===== config.mk =====
export PLATFORM = ihp-sg13g2
export DESIGN_NAME = hazard_ctrl_flat
export DESIGN_NICKNAME = d
export VERILOG_FILES = /design/src/rtl/hazard_ctrl_pkg.sv /design/src/rtl/hazard_ctrl_if.sv /design/src/rtl/hazard_ctrl_shadow_pipe.sv /design/src/rtl/hazard_ctrl.sv /design/src/flat_wrapper.sv
export SDC_FILE = /design/constraint.sdc
export NUM_CORES = 1
export LEC_CHECK = 0
export ABC_CLOCK_PERIOD_IN_PS = 1600
export BUFFER_PORTS_ARGS = -buffer_cell sg13g2_buf_2
export CAP_MARGIN = 20
export CORE_MARGIN = 24
export CORE_UTILIZATION = 56
export CTS_BUF_LIST = sg13g2_buf_8 sg13g2_buf_16
export CTS_CLUSTER_SIZE = 8
export DETAILED_ROUTE_END_ITERATION = 12
export GPL_TIMING_DRIVEN = 0
export PLACE_DENSITY = 0.84
export SLEW_MARGIN = 15
export SYNTH_ARGS = -nofsm -noshare
export SYNTH_HDL_FRONTEND = slang
export SYNTH_SLANG_ARGS = --single-unit

===== constraint.sdc =====
create_clock -name i_clk -period 1.6 [get_ports i_clk]
set_input_delay 0.08 -clock i_clk [delete_from_list [all_inputs] [get_ports i_clk]]
set_output_delay 0.08 -clock i_clk [all_outputs]
set_load 0.02 [all_outputs]

===== src/rtl/hazard_ctrl_pkg.sv =====
// hazard_pkg: shared types and helpers for the pipeline sequencing controller.
//   fwd_sel_e    - operand source select for the instruction in EX
//   shadow_tag_t - per-stage record of an in-flight register writer
//   ctrl_state_e - controller state (RESET until the first live clock, then RUN)
package hazard_pkg;

  typedef enum logic [1:0] {
    FWD_RF   = 2'b00,
    FWD_MEM  = 2'b01,
    FWD_WB   = 2'b10,
    FWD_HOLD = 2'b11
  } fwd_sel_e;

  typedef struct packed {
    logic       valid;
    logic [4:0] rd;
    logic       wren;
    logic       load;
  } shadow_tag_t;

  typedef enum logic {
    RESET,
    RUN
  } ctrl_state_e;

  // Shadow stage indices: 0 is the youngest writer (EX), 2 the oldest (WB).
  localparam int NUM_STAGES = 3;
  localparam int STG_EX     = 0;
  localparam int STG_MEM    = 1;
  localparam int STG_WB     = 2;

  localparam shadow_tag_t TAG_BUBBLE = '0;

  // True when the staged instruction will write register r. x0 is hardwired
  // to zero, so a write to it never creates a dependency.
  function automatic logic tag_writes(input shadow_tag_t tag, input logic [4:0] r);
    return tag.valid && tag.wren && (tag.rd == r) && (r != 5'd0);
  endfunction

  // Youngest producer wins: EX beats MEM beats WB.
  function automatic fwd_sel_e fwd_pick(input logic [NUM_STAGES-1:0] hit);
    fwd_sel_e sel;
    sel = FWD_RF;
    if (hit[STG_EX])       sel = FWD_MEM;
    else if (hit[STG_MEM]) sel = FWD_WB;
    else if (hit[STG_WB])  sel = FWD_HOLD;
    return sel;
  endfunction

endpackage


===== src/rtl/hazard_ctrl_if.sv =====
// hazard_ctrl_if: decode/branch/memory-stall inputs and the stage control
// outputs of the hazard controller.
//   master - the pipeline side: drives i_* and consumes o_*
//   slave  - the hazard controller: consumes i_* and drives o_*
interface hazard_ctrl_if #(
  parameter int CNT_W = 32
);
  logic             i_id_valid;
  logic [4:0]       i_id_rs1;
  logic [4:0]       i_id_rs2;
  logic             i_id_rs1_hazard_on;
  logic             i_id_rs2_hazard_on;
  logic [4:0]       i_id_rd;
  logic             i_id_reg_wren;
  logic             i_id_is_load;
  logic             i_ex_br_taken;
  logic             i_mem_stall;

  logic             o_pc_en;
  logic             o_ifid_en;
  logic             o_ifid_flush;
  logic             o_idex_flush;
  logic             o_pipe_en;
  logic [1:0]       o_fwd_a_sel;
  logic [1:0]       o_fwd_b_sel;
  logic [CNT_W-1:0] o_stall_cnt;
  logic [CNT_W-1:0] o_flush_cnt;

  modport master (
    output i_id_valid, i_id_rs1, i_id_rs2, i_id_rs1_hazard_on, i_id_rs2_hazard_on,
           i_id_rd, i_id_reg_wren, i_id_is_load, i_ex_br_taken, i_mem_stall,
    input  o_pc_en, o_ifid_en, o_ifid_flush, o_idex_flush, o_pipe_en,
           o_fwd_a_sel, o_fwd_b_sel, o_stall_cnt, o_flush_cnt
  );

  modport slave (
    input  i_id_valid, i_id_rs1, i_id_rs2, i_id_rs1_hazard_on, i_id_rs2_hazard_on,
           i_id_rd, i_id_reg_wren, i_id_is_load, i_ex_br_taken, i_mem_stall,
    output o_pc_en, o_ifid_en, o_ifid_flush, o_idex_flush, o_pipe_en,
           o_fwd_a_sel, o_fwd_b_sel, o_stall_cnt, o_flush_cnt
  );
endinterface


===== src/rtl/hazard_ctrl_shadow_pipe.sv =====
// hazard_shadow_pipe: three-entry tag shift register mirroring the writers in
// EX, MEM and WB.
//   i_clk, i_reset_n - clock, asynchronous active-low reset (entries invalid)
//   advance          - shift: wb<=mem, mem<=ex, ex<=id_tag (or bubble)
//   bubble           - with advance, load an invalid tag into EX instead
//   id_tag           - writer record of the instruction leaving ID
//   stage_tag        - current EX/MEM/WB entries (index 0 = EX)
module hazard_shadow_pipe
  import hazard_pkg::*;
(
  input  logic        i_clk,
  input  logic        i_reset_n,
  input  logic        advance,
  input  logic        bubble,
  input  shadow_tag_t id_tag,
  output shadow_tag_t stage_tag [NUM_STAGES]
);

  shadow_tag_t tag_reg  [NUM_STAGES];
  shadow_tag_t tag_next [NUM_STAGES];

  genvar gi;
  generate
    for (gi = 0; gi < NUM_STAGES; gi++) begin : g_stage
      if (gi == 0) begin : g_head
        assign tag_next[gi] = bubble ? TAG_BUBBLE : id_tag;
      end else begin : g_body
        assign tag_next[gi] = tag_reg[gi-1];
      end
      assign stage_tag[gi] = tag_reg[gi];
    end
  endgenerate

  always_ff @(posedge i_clk or negedge i_reset_n) begin
    if (!i_reset_n) begin
      for (int i = 0; i < NUM_STAGES; i++) tag_reg[i] <= TAG_BUBBLE;
    end else if (advance) begin
      for (int i = 0; i < NUM_STAGES; i++) tag_reg[i] <= tag_next[i];
    end
  end

endmodule


===== src/rtl/hazard_ctrl.sv =====
// hazard_ctrl: pipeline sequencing controller for the 5-stage core.
//   i_clk, i_reset_n - clock, asynchronous active-low reset
//   bus (slave)      - ID decode fields, EX redirect, memory stall in;
//                      PC/IF-ID/pipe enables, flushes, registered forwarding
//                      selects and saturating stall/flush counters out
// Parameters: FWD_EN (1 = forward, stall only on load-use; 0 = interlock on any
// RAW hit in EX/MEM/WB), CNT_W (counter width).
module hazard_ctrl
  import hazard_pkg::*;
#(
  parameter int FWD_EN = 1,
  parameter int CNT_W  = 32
) (
  input logic         i_clk,
  input logic         i_reset_n,
  hazard_ctrl_if.slave bus
);

  localparam logic [CNT_W-1:0] CNT_MAX = '1;

  ctrl_state_e            state_reg, state_next;
  fwd_sel_e               fwd_a_reg, fwd_a_next;
  fwd_sel_e               fwd_b_reg, fwd_b_next;
  logic [CNT_W-1:0]       stall_cnt_reg, stall_cnt_next;
  logic [CNT_W-1:0]       flush_cnt_reg, flush_cnt_next;

  shadow_tag_t            id_tag;
  shadow_tag_t            stage_tag [NUM_STAGES];
  logic [NUM_STAGES-1:0]  hit_a, hit_b;
  logic                   rs1_used, rs2_used, raw_stall;
  logic                   shift_en, insert_bubble, stall_hit, flush_hit;
  logic                   pc_en, ifid_en, ifid_flush, idex_flush, pipe_en;

  assign id_tag = '{valid: bus.i_id_valid, rd: bus.i_id_rd,
                    wren: bus.i_id_reg_wren, load: bus.i_id_is_load};

  hazard_shadow_pipe u_shadow (
    .i_clk     (i_clk),
    .i_reset_n (i_reset_n),
    .advance   (shift_en),
    .bubble    (insert_bubble),
    .id_tag    (id_tag),
    .stage_tag (stage_tag)
  );

  assign rs1_used = bus.i_id_valid && bus.i_id_rs1_hazard_on;
  assign rs2_used = bus.i_id_valid && bus.i_id_rs2_hazard_on;

  genvar gi;
  generate
    for (gi = 0; gi < NUM_STAGES; gi++) begin : g_match
      assign hit_a[gi] = rs1_used && tag_writes(stage_tag[gi], bus.i_id_rs1);
      assign hit_b[gi] = rs2_used && tag_writes(stage_tag[gi], bus.i_id_rs2);
    end

    if (FWD_EN != 0) begin : g_fwd
      // Load data only exists at the end of MEM, so a reader right behind a
      // load must wait one cycle; every other case is covered by a bypass.
      assign raw_stall = (hit_a[STG_EX] || hit_b[STG_EX]) && stage_tag[STG_EX].load;
    end else begin : g_interlock
      assign raw_stall = |{hit_a, hit_b};
    end
  endgenerate

  always_comb begin
    state_next    = state_reg;
    pc_en         = 1'b0;
    ifid_en       = 1'b0;
    ifid_flush    = 1'b0;
    idex_flush    = 1'b0;
    pipe_en       = 1'b0;
    shift_en      = 1'b0;
    insert_bubble = 1'b0;
    stall_hit     = 1'b0;
    flush_hit     = 1'b0;
    fwd_a_next    = fwd_a_reg;
    fwd_b_next    = fwd_b_reg;

    case (state_reg)
      RESET: state_next = RUN;
      RUN: begin
        if (bus.i_mem_stall) begin
          // Whole pipe frozen. EX keeps its instruction, so a taken branch
          // there is still asserted and gets serviced once the stall lifts.
        end else if (bus.i_ex_br_taken) begin
          // Redirect squashes whatever was in ID, including a would-be
          // stall, so that stall is neither applied nor counted.
          pc_en         = 1'b1;
          ifid_en       = 1'b1;
          ifid_flush    = 1'b1;
          idex_flush    = 1'b1;
          pipe_en       = 1'b1;
          shift_en      = 1'b1;
          insert_bubble = 1'b1;
          fwd_a_next    = FWD_RF;
          fwd_b_next    = FWD_RF;
          flush_hit     = 1'b1;
        end else if (raw_stall) begin
          idex_flush    = 1'b1;
          pipe_en       = 1'b1;
          shift_en      = 1'b1;
          insert_bubble = 1'b1;
          fwd_a_next    = FWD_RF;
          fwd_b_next    = FWD_RF;
          stall_hit     = 1'b1;
        end else begin
          pc_en         = 1'b1;
          ifid_en       = 1'b1;
          pipe_en       = 1'b1;
          shift_en      = 1'b1;
          fwd_a_next    = (FWD_EN != 0) ? fwd_pick(hit_a) : FWD_RF;
          fwd_b_next    = (FWD_EN != 0) ? fwd_pick(hit_b) : FWD_RF;
        end
      end
      default: state_next = RESET;
    endcase
  end

  assign stall_cnt_next = (stall_hit && (stall_cnt_reg != CNT_MAX))
                        ? stall_cnt_reg + CNT_W'(1) : stall_cnt_reg;
  assign flush_cnt_next = (flush_hit && (flush_cnt_reg != CNT_MAX))
                        ? flush_cnt_reg + CNT_W'(1) : flush_cnt_reg;

  always_ff @(posedge i_clk or negedge i_reset_n) begin
    if (!i_reset_n) begin
      state_reg     <= RESET;
      fwd_a_reg     <= FWD_RF;
      fwd_b_reg     <= FWD_RF;
      stall_cnt_reg <= '0;
      flush_cnt_reg <= '0;
    end else begin
      state_reg     <= state_next;
      fwd_a_reg     <= fwd_a_next;
      fwd_b_reg     <= fwd_b_next;
      stall_cnt_reg <= stall_cnt_next;
      flush_cnt_reg <= flush_cnt_next;
    end
  end

  assign bus.o_pc_en      = pc_en;
  assign bus.o_ifid_en    = ifid_en;
  assign bus.o_ifid_flush = ifid_flush;
  assign bus.o_idex_flush = idex_flush;
  assign bus.o_pipe_en    = pipe_en;
  assign bus.o_fwd_a_sel  = fwd_a_reg;
  assign bus.o_fwd_b_sel  = fwd_b_reg;
  assign bus.o_stall_cnt  = stall_cnt_reg;
  assign bus.o_flush_cnt  = flush_cnt_reg;

endmodule


===== src/flat_wrapper.sv =====
// flat-port wrapper written by rule: the top's interface ports become plain ports
module hazard_ctrl_flat import hazard_pkg::*;
#(
  parameter int FWD_EN = 1,
  parameter int CNT_W  = 32
)
  (i_clk, i_reset_n, bus_i_id_valid, bus_i_id_rs1, bus_i_id_rs2, bus_i_id_rs1_hazard_on, bus_i_id_rs2_hazard_on, bus_i_id_rd, bus_i_id_reg_wren, bus_i_id_is_load, bus_i_ex_br_taken, bus_i_mem_stall, bus_o_pc_en, bus_o_ifid_en, bus_o_ifid_flush, bus_o_idex_flush, bus_o_pipe_en, bus_o_fwd_a_sel, bus_o_fwd_b_sel, bus_o_stall_cnt, bus_o_flush_cnt);
  hazard_ctrl_if #(.CNT_W(CNT_W)) bus_i ();
  input logic i_clk;
  input logic i_reset_n;
  input wire logic [$bits(bus_i.i_id_valid)-1:0] bus_i_id_valid;
  input wire logic [$bits(bus_i.i_id_rs1)-1:0] bus_i_id_rs1;
  input wire logic [$bits(bus_i.i_id_rs2)-1:0] bus_i_id_rs2;
  input wire logic [$bits(bus_i.i_id_rs1_hazard_on)-1:0] bus_i_id_rs1_hazard_on;
  input wire logic [$bits(bus_i.i_id_rs2_hazard_on)-1:0] bus_i_id_rs2_hazard_on;
  input wire logic [$bits(bus_i.i_id_rd)-1:0] bus_i_id_rd;
  input wire logic [$bits(bus_i.i_id_reg_wren)-1:0] bus_i_id_reg_wren;
  input wire logic [$bits(bus_i.i_id_is_load)-1:0] bus_i_id_is_load;
  input wire logic [$bits(bus_i.i_ex_br_taken)-1:0] bus_i_ex_br_taken;
  input wire logic [$bits(bus_i.i_mem_stall)-1:0] bus_i_mem_stall;
  output wire logic [$bits(bus_i.o_pc_en)-1:0] bus_o_pc_en;
  output wire logic [$bits(bus_i.o_ifid_en)-1:0] bus_o_ifid_en;
  output wire logic [$bits(bus_i.o_ifid_flush)-1:0] bus_o_ifid_flush;
  output wire logic [$bits(bus_i.o_idex_flush)-1:0] bus_o_idex_flush;
  output wire logic [$bits(bus_i.o_pipe_en)-1:0] bus_o_pipe_en;
  output wire logic [$bits(bus_i.o_fwd_a_sel)-1:0] bus_o_fwd_a_sel;
  output wire logic [$bits(bus_i.o_fwd_b_sel)-1:0] bus_o_fwd_b_sel;
  output wire logic [$bits(bus_i.o_stall_cnt)-1:0] bus_o_stall_cnt;
  output wire logic [$bits(bus_i.o_flush_cnt)-1:0] bus_o_flush_cnt;
  assign bus_i.i_id_valid = bus_i_id_valid;
  assign bus_i.i_id_rs1 = bus_i_id_rs1;
  assign bus_i.i_id_rs2 = bus_i_id_rs2;
  assign bus_i.i_id_rs1_hazard_on = bus_i_id_rs1_hazard_on;
  assign bus_i.i_id_rs2_hazard_on = bus_i_id_rs2_hazard_on;
  assign bus_i.i_id_rd = bus_i_id_rd;
  assign bus_i.i_id_reg_wren = bus_i_id_reg_wren;
  assign bus_i.i_id_is_load = bus_i_id_is_load;
  assign bus_i.i_ex_br_taken = bus_i_ex_br_taken;
  assign bus_i.i_mem_stall = bus_i_mem_stall;
  assign bus_o_pc_en = bus_i.o_pc_en;
  assign bus_o_ifid_en = bus_i.o_ifid_en;
  assign bus_o_ifid_flush = bus_i.o_ifid_flush;
  assign bus_o_idex_flush = bus_i.o_idex_flush;
  assign bus_o_pipe_en = bus_i.o_pipe_en;
  assign bus_o_fwd_a_sel = bus_i.o_fwd_a_sel;
  assign bus_o_fwd_b_sel = bus_i.o_fwd_b_sel;
  assign bus_o_stall_cnt = bus_i.o_stall_cnt;
  assign bus_o_flush_cnt = bus_i.o_flush_cnt;
  hazard_ctrl #(.FWD_EN(FWD_EN), .CNT_W(CNT_W)) u_core (.i_clk(i_clk), .i_reset_n(i_reset_n), .bus(bus_i));
endmodule

== Yosys cells after proc, flatten, opt, wreduce, memory -nomap -nowiden ==
Cells that the tools add are included.

* Register bits after elaboration: 91
* Logic and storage cells: 83
* Bits of input ports: 24

* $add $sub $neg: 2
* Mux-type cells: 27
* Eq/ne operators: 8
* Reductions and logical operators: 30
* Bitwise logic cells: 1

{| class="wikitable"
|+ Operators by type and width
! kind !! number
|-
| adder 32 x 1 -> 32 bit (second input constant) || 2
|-
| != test 32 bit (second input constant) || 2
|-
| == test 5 bit || 6
|-
| logical AND 1 bit || 26
|-
| two-way mux 2 bit || 10
|-
| two-way mux 1 bit || 16
|-
| nonzero test 5 bit || 2
|-
| two-way mux 8 bit || 1
|-
| AND reduction 2 bit || 1
|-
| logical OR 1 bit || 1
|-
| inverter 1 bit || 1
|}

== Longest topological paths before layout ==
Gate-level depths: netlist (run 1).

* Word-level depth: 11
* Gate-level depth with buffers: 10
* Mapped depth without buffers: 7

== By module ==
From an unflattened synthesis (run 1), not the netlist that was laid out.

* Cells, all modules: 447
* Area total of the unflattened synthesis: 8542.1 um^2

{| class="wikitable"
|+ By module, submodules not included
! module !! cells an instance !! area an instance (um^2) !! seq. area each (um^2) !! instances
|-
| hazard_ctrl || 372 || 6598.9 || 3380.2 || 1
|-
| hazard_shadow_pipe || 75 || 1943.2 || 1175.7 || 1
|}

== Worst setup path before layout (run 1) ==
Ideal clock, no wire load.

* Path type: flip-flop to flip-flop
* Start: reg u_core.stall_cnt_reg[18], in the netlist u_core.bus.o_stall_cnt[18]
* End: reg u_core.stall_cnt_reg[12], in the netlist u_core.bus.o_stall_cnt[12]
* Required time: 1.473 ns
* Stages on the path, launching flop included: 8
* Buffers on the path: 1
* Arrival: 1.198 ns
* Library setup time: 0.127 ns
* Slack: 0.275 ns
* Cells stage by stage: dfrbpq_1 -> and4_1 -> nand4_1 -> nor4_1 -> a221oi_1 -> buf_4 -> nand3_1 -> xnor2_1

* Word-level cells in the longest chain between the ends: 2

{| class="wikitable"
|+ Ends and longest elaborated chain
! what !! line !! RTL
|-
| start, declared || hazard_ctrl.sv:24 || <nowiki>logic [CNT_W-1:0] stall_cnt_reg, stall_cnt_next;</nowiki>
|-
| start signal, assigned || hazard_ctrl.sv:135 || <nowiki>stall_cnt_reg <= stall_cnt_next;</nowiki>
|-
| != test 32 bit || hazard_ctrl.sv:119 || <nowiki>assign stall_cnt_next = (stall_hit && (stall_cnt_reg != CNT_MAX))</nowiki>
|-
| logical AND 1 bit || hazard_ctrl.sv:119 ||
|}

Every way passes these cells.
A chain may end at the register's enable or synchronous reset.

== Worst setup path after layout (run 1) ==
* Start: reg, netlist name u_core.u_shadow.stage_tag[19]
* End: out bus_o_pc_en

* Word-level cells in the longest chain between the ends: 10
* Elaborated cells between the ends (all ways): 14

{| class="wikitable"
|+ Ends and longest elaborated chain
! what !! line !! RTL
|-
| == test 5 bit || hazard_ctrl_pkg.sv:37 || <nowiki>return tag.valid && tag.wren && (tag.rd == r) && (r != 5'd0);</nowiki>
|-
| logical AND 1 bit (2 in a row) || hazard_ctrl_pkg.sv:37 ||
|-
| logical AND 1 bit (on tied branches) || hazard_ctrl.sv:52, hazard_ctrl.sv:53 ||
|-
| logical OR 1 bit (*) || hazard_ctrl.sv:59 || <nowiki>assign raw_stall = (hit_a[STG_EX] || hit_b[STG_EX]) && stage_tag[STG_EX].load;</nowiki>
|-
| logical AND 1 bit (*) || hazard_ctrl.sv:59 ||
|-
| two-way mux 1 bit (*) || hazard_ctrl.sv:98 || <nowiki>end else if (raw_stall) begin</nowiki>
|-
| two-way mux 1 bit (*) || hazard_ctrl.sv:85 || <nowiki>end else if (bus.i_ex_br_taken) begin</nowiki>
|-
| two-way mux 1 bit (*) || hazard_ctrl.sv:82 || <nowiki>if (bus.i_mem_stall) begin</nowiki>
|-
| two-way mux 1 bit (*) || hazard_ctrl.sv:79 || <nowiki>case (state_reg)</nowiki>
|-
| end, declared || flat_wrapper.sv:21 || <nowiki>output wire logic [$bits(bus_i.o_pc_en)-1:0] bus_o_pc_en;</nowiki>
|}

Mark *: on every way between the ends. The rest lies on a longest branch, timed or not.

==> impl_metrics.csv, run 1 <==
group,metric,value,unit
outcome,status,"complete, but fails checks",
outcome,violations,"fanout limit, setup timing",
clock_tree,clkLatencyLatePin,0.29,ns
die,rows,31,
logic_synthesis,synth_seq_area_share,0.530,
timing,fin_tns_setup,-0.00186,ns
setup_path,ff2ff_setup_slack,0.05,ns
timing,fanout_violations,1,
cells_and_area,diodes,0,
job,drv_cap,0,
logic_synthesis,synth-simple-area-share,0.209,
place,gp_congestion,0.566,
routing,dr_wl_metal4,736,microns
logic_synthesis,synth_ff_type,"dfrbpq_1",
setup_path,critPathKind,"register to output pin",
cells_and_area,syn_to_final_growth,25.0,%
logic_synthesis,synth-compound-area-share,0.0423,
global_routing,gr-total-overflow,0,
routing,avgRoutedWirePerCell,28.6,microns
setup_path,critPathMaxStageDelay,0.18,ns
clock_tree,cts-root-buf,"buf_8",
global_routing,grtUsageTotal,0.0797,
global_routing,grt_max_degree,17,
setup_path,worstPathRequired,1.52,ns
global_routing,grt_pass1_wl,26300,microns
worst_hold_path,holdPathEnd,"u_core.u_shadow.stage_tag[16]",
setup_path,r2r-end,"u_core.bus.o_fwd_a_sel[0]",
setup_path,cp.depth,10,
routing,ant_nets,0,
timing,setup_ws,-0.00186,ns
logic_synthesis,ys_top_cells_by_area,"dfrbpq_1 53%, xnor2_1 7.8%, xor2_1 6.4%",
clock_tree,numCtsBuffers,17,
setup_path,worstSetupStartpointType,"register",
setup_path,cp_num_buf_inv,4,
clock_tree,cts_tree,"built",
routing,first_pass_iters,4,
timing,finalSetupViolations,1,
cells_and_area,fin_nets,622,
timing,slew_violations,0,
logic_synthesis,postSynthCellCount,446,
routing,vias,3796,
logic_synthesis,synth_mux_area_frac,0.0390,
setup_path,cp-end-kind,"output pin",
logic_synthesis,syn_area_per_cell,18.9,sq um
clock_tree,htreeDepth,4,
timing,rsz0062_at_grt,"yes",
setup_path,path_delay_family,"simple AND/OR/NAND/NOR gates",
power_and_ir_drop,power,5.96,mW
setup_path,worst_path_max_delay_cell,"nor4_2",
timing,final.setup_skew,0.00233,ns
timing,fmax,0.624,GHz
logic_synthesis,ys_warn_count,1,
power_and_ir_drop,p_per_area,566,mW/mm^2
setup_path,cp_cell_sequence,"buf_4 -> xor2_1 -> nor4_2 -> a22oi_1 -> buf_2 -> nand2b_2 -> nor2_2 -> nor2_2 -> buf_2 -> buf_8",
power_and_ir_drop,p_leak,323,nW
logic_synthesis,synthMostInstantiatedCell,"dfrbpq_1",
cells_and_area,final_util,0.733,
global_routing,first_global_vias,3877,
timing,timing.slew.headroom,0.889,
die,initial_core_util,0.587,
global_routing,antenna_found_initial,0,
clock_tree,cts.sinks,91,
setup_path,arrival,1.52,ns
place,post_dp_cell_area,0.00941,sq mm
place,port_buffers,94,
die,nWellTaps,0,
timing,period_minus_slack,1.60,ns
timing,hold_viol,0,
logic_synthesis,yosys-top-cells-count,"91 x dfrbpq_1, 45 x xnor2_1, 43 x nand2_1, 37 x xor2_1, 33 x nand3_1",
timing,worst_slew_pin_slew,0.279,ns
setup_path,cp_max_fo,6,
routing,routed_wl,17200,microns
clock_tree,clockBufferDepth,2,
setup_path,r2r-start,"u_core.u_shadow.stage_tag[19]",
setup_path,rr_worst_depth,11,
logic_synthesis,synth_xor_area_frac,0.141,
place,hpwl,12900,microns
die,num_io_pins,97,
cells_and_area,finalInstanceArea,0.0105,sq mm
routing,metal3_length,7080,microns
die,die_h,171,microns
routing,top_layer,"Metal4",
cells_and_area,drive_gt1_frac,0.246,
worst_hold_path,hp-class,"input port to register",
logic_synthesis,synth_comb_area_leader,"simple AND/OR/NAND/NOR gates",
timing,min_period_over_period,1.00,
logic_synthesis,ys_ff_latch,91,
logic_synthesis,synth_area_leader_cell,"dfrbpq_1",
power_and_ir_drop,ir_drop,6.60,mV
die,dieArea,0.0291,sq mm
routing,metal2_length,9400,microns
place,placed_cells,560,
worst_hold_path,hp-start,"bus_i_ex_br_taken",
logic_synthesis,syn_nets,470,
cells_and_area,stdcell_count,601,
clock_tree,clkTransAtPathRegs,0.03,ns
routing,viasPerCell,6.32,
logic_synthesis,yosysTopAreaCellShare,0.530,
routing,drt_iter0_drc,286,
worst_hold_path,min_delay_path_depth,4,
die,die_w,171,microns
logic_synthesis,syn_area,0.00841,sq mm
logic_synthesis,synth_cell_types,35,
routing,drc,0,
die,design.core.area,0.0143,sq mm
-- placed cells by master, fill, tap and decap left out, types with 3 or more instances in the layout --
cell and count:
inv_1 26, and4_1 12, nor3_1 4, a221oi_1 3, nand4_1 19, and2_1 9, o21ai_1 13, and3_1 8
nor2b_1 5, buf_1 33, nor4_2 8, nor2_1 14, dfrbpq_1 90, mux2_1 17, buf_4 6, buf_8 6
nor4_1 6, buf_16 16, nand2_1 42, xor2_1 37, nand3_1 33, nor2_2 5, nand3b_1 3, a21oi_1 13
buf_2 97, xnor2_1 45, dlygate4sd3_1 8, nand2b_1 7
-- worst register-to-register path: cells and delay by family (launching register included) --
| kind | cells | stage delay [ns] |
|---|---|---|
| buffers and inverters | 5 | 0.52 |
| AOI/OAI and AO/OA | 4 | 0.41 |
| and+or+nand+nor | 1 | 0.18 |
| DFF | 1 | 0.17 |
| xor gates and xnor gates | 1 | 0.14 |
-- cell type report --
cell class | instances | area (sq um)
Sequential cell | 91 | 4460
Clock inverter | 5 | 27.2
Tie cell | 1 | 7.26
Fill cell | 594 | 3820
Multi-Input combinational cell | 316 | 3700
Inverter | 22 | 122
Clock buffer | 17 | 749
Timing Repair Buffer | 134 | 1260
Buffer | 15 | 194
-- power by group --
group / internal, mW / switching (mW) / total, mW
clock network: 1.50 / 0.688 / 2.19
registers: 3.25 / 0.0953 / 3.34
logic: 0.209 / 0.212 / 0.422
total: 4.96 / 0.996 / 5.96
-- through the flow --
step           hold WS (ns)  setup WS, ns
2_1_floorplan         0.177         0.275
6_report             0.0600      -0.00186
4_1_cts              0.0461       -0.0138
3_3_place_gp          0.257         0.112
3_5_place_dp          0.261       -0.0874
5_1_grt              0.0547       -0.0894
-- layer usage --
metal | vias up | track usage
Metal4 | 0 | 0.000311
Metal2 | 1763 | 0.209
Metal5 | - | 0
Metal3 | 122 | 0.119
Metal1 | 1911 | -
-- what timing repair did --
action / 4_1_cts / 5_1_grt
pin swaps: 6 / 13
resized for setup: 8 / 10
setup buffers: 6 / 6
hold buffers: 8 / 0
endpoints found under the setup margin: 11 / 13
hold endpoints to repair: 8 / 0
-- worst max path at each step --
| stage | start | end |
|---|---|---|
| after detailed placement | u_core.u_shadow.stage_tag[20] | u_core.bus.o_stall_cnt[12] |
| final | u_core.u_shadow.stage_tag[19] | bus_o_pc_en |
| after CTS | u_core.u_shadow.stage_tag[20] | bus_o_pc_en |
| after global routing | u_core.u_shadow.stage_tag[21] | bus_o_pc_en |
| after global placement | u_core.u_shadow.stage_tag[20] | u_core.bus.o_stall_cnt[6] |
| after floorplan | u_core.bus.o_stall_cnt[18] | u_core.bus.o_stall_cnt[12] |
-- kinds of logic after synthesis --
group	Yosys count
compound gates	35
simple gates	181
buf+inv	38
xor+xnor	82
flops	91
mux	18
other cells	1
Power figures use the tool's default switching activity.
==> inputs of run 2 (changes only) <==
--- a/config.mk
+++ b/config.mk
@@ -8,13 +8,15 @@
 export ABC_CLOCK_PERIOD_IN_PS = 1600
 export BUFFER_PORTS_ARGS = -buffer_cell sg13g2_buf_2
 export CAP_MARGIN = 20
+export CORE_ASPECT_RATIO = 1.25
 export CORE_MARGIN = 24
 export CORE_UTILIZATION = 56
 export CTS_BUF_LIST = sg13g2_buf_8 sg13g2_buf_16
+export CTS_CLUSTER_DIAMETER = 150
 export CTS_CLUSTER_SIZE = 8
 export DETAILED_ROUTE_END_ITERATION = 12
 export GPL_TIMING_DRIVEN = 0
-export PLACE_DENSITY = 0.84
+export PLACE_DENSITY = 0.82
 export SLEW_MARGIN = 15
 export SYNTH_ARGS = -nofsm -noshare
 export SYNTH_HDL_FRONTEND = slang
==> run 2 against run 1 <==
Against the previous run:
- the run ends with fanout limit unresolved
- total power about the same
- routed wire length down 0.84%
- setup slack better by 0.051 ns
- clock-buffer cell count unchanged
- first-iteration DRC count down 4.5%
- via count unchanged
- fmax up 3.3%
- clock skew up 0.0070 ns
- hold slack better by 0.023 ns
- final area about the same
- critical endpoint is now u_core.bus.o_stall_cnt[21]
- largest cell class unchanged
- largest power group unchanged
- highest routed layer is now Metal5
==> impl_metrics.csv, run 2 (same netlist as run 1, synthesis figures left out) <==
group,metric,value,unit
timing,period_minus_slack,1.55,ns
global_routing,grt_pass1_wl,26100,microns
global_routing,grtUsageTotal,0.0794,
job,drv_cap,0,
setup_path,arrival,1.72,ns
timing,hold_viol,0,
routing,drc,0,
timing,min_period_over_period,0.969,
clock_tree,cts-root-buf,"buf_8",
routing,viasPerCell,6.32,
routing,drt_iter0_drc,273,
routing,ant_nets,0,
cells_and_area,seqCellArea,0.00446,sq mm
timing,holdWs,0.0828,ns
timing,timing.slew.headroom,0.890,
routing,routed_wl,17100,microns
routing,metal2_length,9360,microns
cells_and_area,finalInstanceArea,0.0105,sq mm
die,die_h,185,microns
global_routing,grt_max_degree,17,
setup_path,cp_max_fo,6,
worst_hold_path,hp-class,"input port to register",
place,post_dp_cell_area,0.00940,sq mm
global_routing,gr-total-overflow,0,
cells_and_area,fill_cells,588,
cells_and_area,final_util,0.727,
setup_path,worstSetupStartpointType,"register",
clock_tree,clkTransAtPathRegs,0.03,ns
global_routing,antenna_found_initial,0,
die,dieArea,0.0292,sq mm
clock_tree,htreeDepth,4,
cells_and_area,drive_gt1_frac,0.246,
cells_and_area,stdcell_count,601,
clock_tree,clockBufferDepth,2,
power_and_ir_drop,p_per_area,566,mW/mm^2
clock_tree,cts_tree,"built",
routing,first_pass_iters,4,
setup_path,worstPathRequired,1.77,ns
timing,rsz0062_at_grt,"yes",
setup_path,cp-end-kind,"register",
die,die_w,158,microns
timing,final.setup_skew,0.00933,ns
routing,metal3_length,6960,microns
die,initial_core_util,0.581,
die,num_io_pins,97,
timing,finalSetupViolations,0,
outcome,violations,"fanout limit",
place,gp_congestion,0.540,
timing,worst_slew_pin_slew,0.275,ns
routing,vias,3796,
routing,avgRoutedWirePerCell,28.4,microns
cells_and_area,layout_common_cells,"98 x buf_2, 89 x dfrbpq_1, 45 x xnor2_1, 43 x nand2_1, 37 x xor2_1",
cells_and_area,fin_nets,622,
place,placed_cells,559,
timing,slew_violations,0,
place,hpwl,12800,microns
power_and_ir_drop,ir_drop,6.69,mV
global_routing,first_global_vias,3806,
clock_tree,cts.sinks,91,
place,port_buffers,94,
outcome,status,"complete, but fails checks",
clock_tree,numCtsBuffers,17,
die,rows,35,
cells_and_area,syn_to_final_growth,25.1,%
timing,fanout_violations,1,
die,nWellTaps,0,
setup_path,critPathKind,"register to register",
clock_tree,clkLatencyLatePin,0.29,ns
power_and_ir_drop,p_leak,333,nW
timing,fmax,0.645,GHz
cells_and_area,diodes,0,
cells_and_area,final_common_cell,"buf_2",
die,design.core.area,0.0145,sq mm
cells_and_area,multi_input_area,0.00370,sq mm
routing,dr_wl_metal4,748,microns
## run 2: power by group
group,switching (mW),total (mW),internal (mW)
registers,0.0946,3.34,3.25
clock network,0.693,2.20,1.50
logic,0.211,0.416,0.205
total,0.998,5.95,4.96
## run 2: worst max-delay path: stages (launching register included)
cell	delay, ns
dfrbpq_1	0.17
buf_4	0.10
xor2_1	0.12
nor4_2	0.15
a22oi_1	0.11
buf_2	0.11
buf_1	0.06
buf_1	0.10
nand3b_1	0.13
buf_2	0.13
nor3_1	0.11
xor2_1	0.13
## run 2: metrics by stage
| step | TNS (ns) | setup slack (ns) | total power [mW] |
|---|---|---|---|
| after detailed placement | -0.458 | -0.0904 | 3.76 |
| final | 0 | 0.0492 | 5.95 |
| after global routing | -0.257 | -0.0526 | 6.12 |
| after global placement | 0 | 0.0900 | 3.73 |
| after CTS | 0 | 0.0291 | 5.97 |
| after floorplan | 0 | 0.275 | 3.58 |
## run 2: routing by layer
layer | up-vias | GRT usage | share of wire
Metal5 | - | 0 | 0.00012
Metal4 | 2 | 0.00280 | 0.044
Metal3 | 121 | 0.113 | 0.41
Metal2 | 1755 | 0.213 | 0.55
Metal1 | 1918 | - | -
## run 2: layout make-up
cell class | count | share of cell area
sequential | 91 | 0.424
clock buffer | 17 | 0.0712
multi-input combinational | 316 | 0.351
inverter | 22 | 0.0115
timing repair buffer | 133 | 0.120
clock inverter | 5 | 0.00259
tie | 1 | 0.000690
buffer | 16 | 0.0190
## run 2: timing repair
item / 4_1_cts / 5_1_grt
gates resized for setup: 3 / 13
setup buffers: 4 / 8
pin swaps: 3 / 11
endpoints found under the setup margin: 12 / 17
hold endpoints to repair: 8 / 0
hold buffers: 8 / 0
## run 2: final timing paths
check	slack, ns	to	cells after the start	from
max	0.05	u_core.bus.o_stall_cnt[21]	11	u_core.u_shadow.stage_tag[19]
min	0.08	u_core.u_shadow.stage_tag[16]	4	bus_i_ex_br_taken
max reg2reg	0.05	u_core.bus.o_stall_cnt[21]	11	u_core.u_shadow.stage_tag[19]
min reg2reg	0.29	u_core.bus.o_stall_cnt[3]	1	u_core.bus.o_stall_cnt[3]
max in group asynchronous	0.69	u_core.bus.o_flush_cnt[7]	5	i_reset_n
min in group asynchronous	0.27	u_core.u_shadow.stage_tag[18]	3	i_reset_n
==> inputs of run 3 (changes only) <==
==> constraint.sdc (replaced) <==
create_clock -name i_clk -period 1.6 [get_ports i_clk]
set_input_delay 0.48 -clock i_clk [delete_from_list [all_inputs] [get_ports i_clk]]
set_output_delay 0.48 -clock i_clk [all_outputs]
set_load 0.02 [all_outputs]
==> run 3 against run 2 <==
Against the previous run:
- the run ends with fanout limit, setup timing unresolved
- global-route usage is essentially flat
- largest power group unchanged
- register-to-register slack lost 0.05 ns
- critical path type is now input port to output pin
- sequential share of layout area fell by 0.64 points
- sequential power hardly changed
- largest cell class unchanged
- critical endpoint is now bus_o_pc_en
==> impl_metrics.csv, run 3 (same netlist as run 1, synthesis figures left out) <==
group,metric,value,unit
global_routing,grtUsageTotal,0.0792,
cells_and_area,fill_cells,596,
cells_and_area,final_common_cell,"buf_2",
global_routing,grt_max_degree,17,
die,initial_core_util,0.581,
setup_path,cp_cell_sequence,"buf_4 -> nor4_2 -> a221oi_1 -> a22oi_1 -> buf_2 -> nand2b_2 -> nor2_2 -> nor2_2 -> buf_2 -> buf_8",
clock_tree,cts-root-buf,"buf_8",
setup_path,critPathKind,"input port to output pin",
clock_tree,numCtsBuffers,17,
timing,finalSetupViolations,4,
cells_and_area,layout_common_cells,"89 x buf_2, 85 x dfrbpq_1, 45 x xnor2_1, 43 x buf_1, 42 x nand2_1",
global_routing,use_metal4,0.00327,
clock_tree,clkLatencyLatePin,0.29,ns
worst_hold_path,hp-start,"u_core.bus.o_fwd_b_sel[1]",
cells_and_area,drive_gt1_frac,0.258,
timing,rsz0062_at_grt,"yes",
timing,hold_viol,0,
setup_path,worstPathRequired,1.12,ns
routing,ant_nets,0,
routing,first_pass_iters,4,
global_routing,antenna_found_initial,0,
timing,setup_ws,-0.374,ns
place,port_buffers,94,
job,drv_cap,0,
global_routing,busiest_layer,"Metal2",
timing,fmax,0.507,GHz
worst_hold_path,holdPathEnd,"u_core.bus.o_fwd_b_sel[1]",
clock_tree,cts.sinks,91,
global_routing,grt_pass1_wl,25800,microns
power_and_ir_drop,power,5.98,mW
setup_path,cp_max_fo,4,
power_and_ir_drop,ir_drop,4.30,mV
timing,holdWs,0.283,ns
routing,drc,0,
place,hpwl,12800,microns
cells_and_area,diodes,0,
setup_path,path_delay_family,"buffers and inverters",
routing,routed_wl,17100,microns
power_and_ir_drop,p_per_area,559,mW/mm^2
setup_path,r2r-end,"u_core.bus.o_stall_cnt[6]",
timing,timing.slew.headroom,0.882,
timing,period_minus_slack,1.97,ns
die,num_io_pins,97,
routing,viasPerCell,6.25,
routing,avgRoutedWirePerCell,28.3,microns
global_routing,use_metal2,0.207,
timing,slew_violations,0,
setup_path,cp_num_buf_inv,4,
cells_and_area,seqCellArea,0.00447,sq mm
die,die_h,185,microns
die,dieArea,0.0292,sq mm
place,gp_congestion,0.549,
clock_tree,clkTransAtPathRegs,0.03,ns
global_routing,gr-total-overflow,0,
die,nWellTaps,0,
setup_path,worstSetupStartpointType,"input port",
outcome,status,"complete, but fails checks",
setup_path,critPathMaxStageDelay,0.16,ns
timing,final.setup_skew,0.00541,ns
die,rows,35,
global_routing,first_global_vias,3828,
place,pre_cts_ws,-0.497,ns
setup_path,worst_path_max_delay_cell,"nor4_2",
worst_hold_path,hp-class,"register to register",
clock_tree,cts_hold_buf,0,
timing,worst_slew_pin_slew,0.295,ns
clock_tree,cts_tree,"built",
die,die_w,158,microns
timing,min_period_over_period,1.23,
routing,drt_iter0_drc,230,
setup_path,arrival,1.49,ns
cells_and_area,multi_input_area,0.00372,sq mm
setup_path,r2r-start,"u_core.u_shadow.stage_tag[19]",
timing,fanout_violations,1,
power_and_ir_drop,p_leak,325,nW
cells_and_area,fin_nets,625,
worst_hold_path,min_delay_path_depth,2,
setup_path,ff2ff_setup_slack,0,ns
cells_and_area,syn_to_final_growth,27.2,%
setup_path,rr_worst_depth,10,
clock_tree,clockBufferDepth,2,
die,design.core.area,0.0145,sq mm
routing,vias,3772,
outcome,violations,"fanout limit, setup timing",
global_routing,gr-usage-metal3,0.117,
setup_path,cp-end-kind,"output pin",
clock_tree,htreeDepth,4,
-- run 3: cell types whose count changed in the layout (fill, tap and decap cells not counted), sizes merged --
| cell | change |
|---|---|
| dlygate4sd3 | -8 |
| buf | +11 |
-- run 3: worst max path at each step --
stage,start,endpoint,cells past startpoint
2_1_floorplan,bus_i_id_rs1[2],bus_o_pc_en,9
3_3_place_gp,bus_i_id_rs1[1],bus_o_pc_en,10
3_5_place_dp,bus_i_id_rs1[1],bus_o_pc_en,10
4_1_cts,u_core.u_shadow.stage_tag[20],bus_o_pc_en,10
5_1_grt,bus_i_id_rs1[4],bus_o_ifid_en,10
6_report,bus_i_id_rs1[3],bus_o_pc_en,10
-- run 3: through the flow --
stage / util / cell area (sq um) / TNS [ns] / cells
2_1_floorplan: - / 8470 / -0.465 / 446
3_3_place_gp: 0.644 / 9320 / -23.78 / 540
3_5_place_dp: 0.654 / 9470 / -9.40 / 561
4_1_cts: 0.719 / 10400 / -1.06 / 594
5_1_grt: 0.739 / 10700 / -1.52 / 604
6_report: 0.739 / 10700 / -1.10 / 604
-- run 3: cell type report --
class,instances,share of cell area
tie,1,0.000678
inverter,22,0.0114
timing repair buffer,137,0.131
sequential,91,0.417
clock inverter,5,0.00254
clock buffer,17,0.0700
multi-input combinational,316,0.347
buffer,15,0.0195
-- run 3: worst reg2reg max path: cells and delay by family (launching register included) --
kind,cells,stage delay [ns]
and+or+nand+nor,3,0.42
buffers and inverters,4,0.41
xor gates and xnor gates,2,0.23
AOI/OAI and AO/OA,1,0.22
DFF,1,0.19
-- run 3: where the power goes --
group / switching [mW] / internal, mW
clock network: 0.693 / 1.50
registers: 0.0987 / 3.25
logic: 0.215 / 0.221
-- run 3: timing repair --
item | in CTS | in global routing
pin swaps | 12 | 23
endpoints found under the setup margin | 11 | 35
gates resized for setup | 12 | 27
setup buffers | 11 | 13
-- run 3: per-layer routing --
metal	up-vias	part of all wire	wire [microns]
Metal5	-	0	0
Metal1	1919	-	-
Metal4	0	0.041	702
Metal2	1752	0.54	9270
Metal3	101	0.42	7100
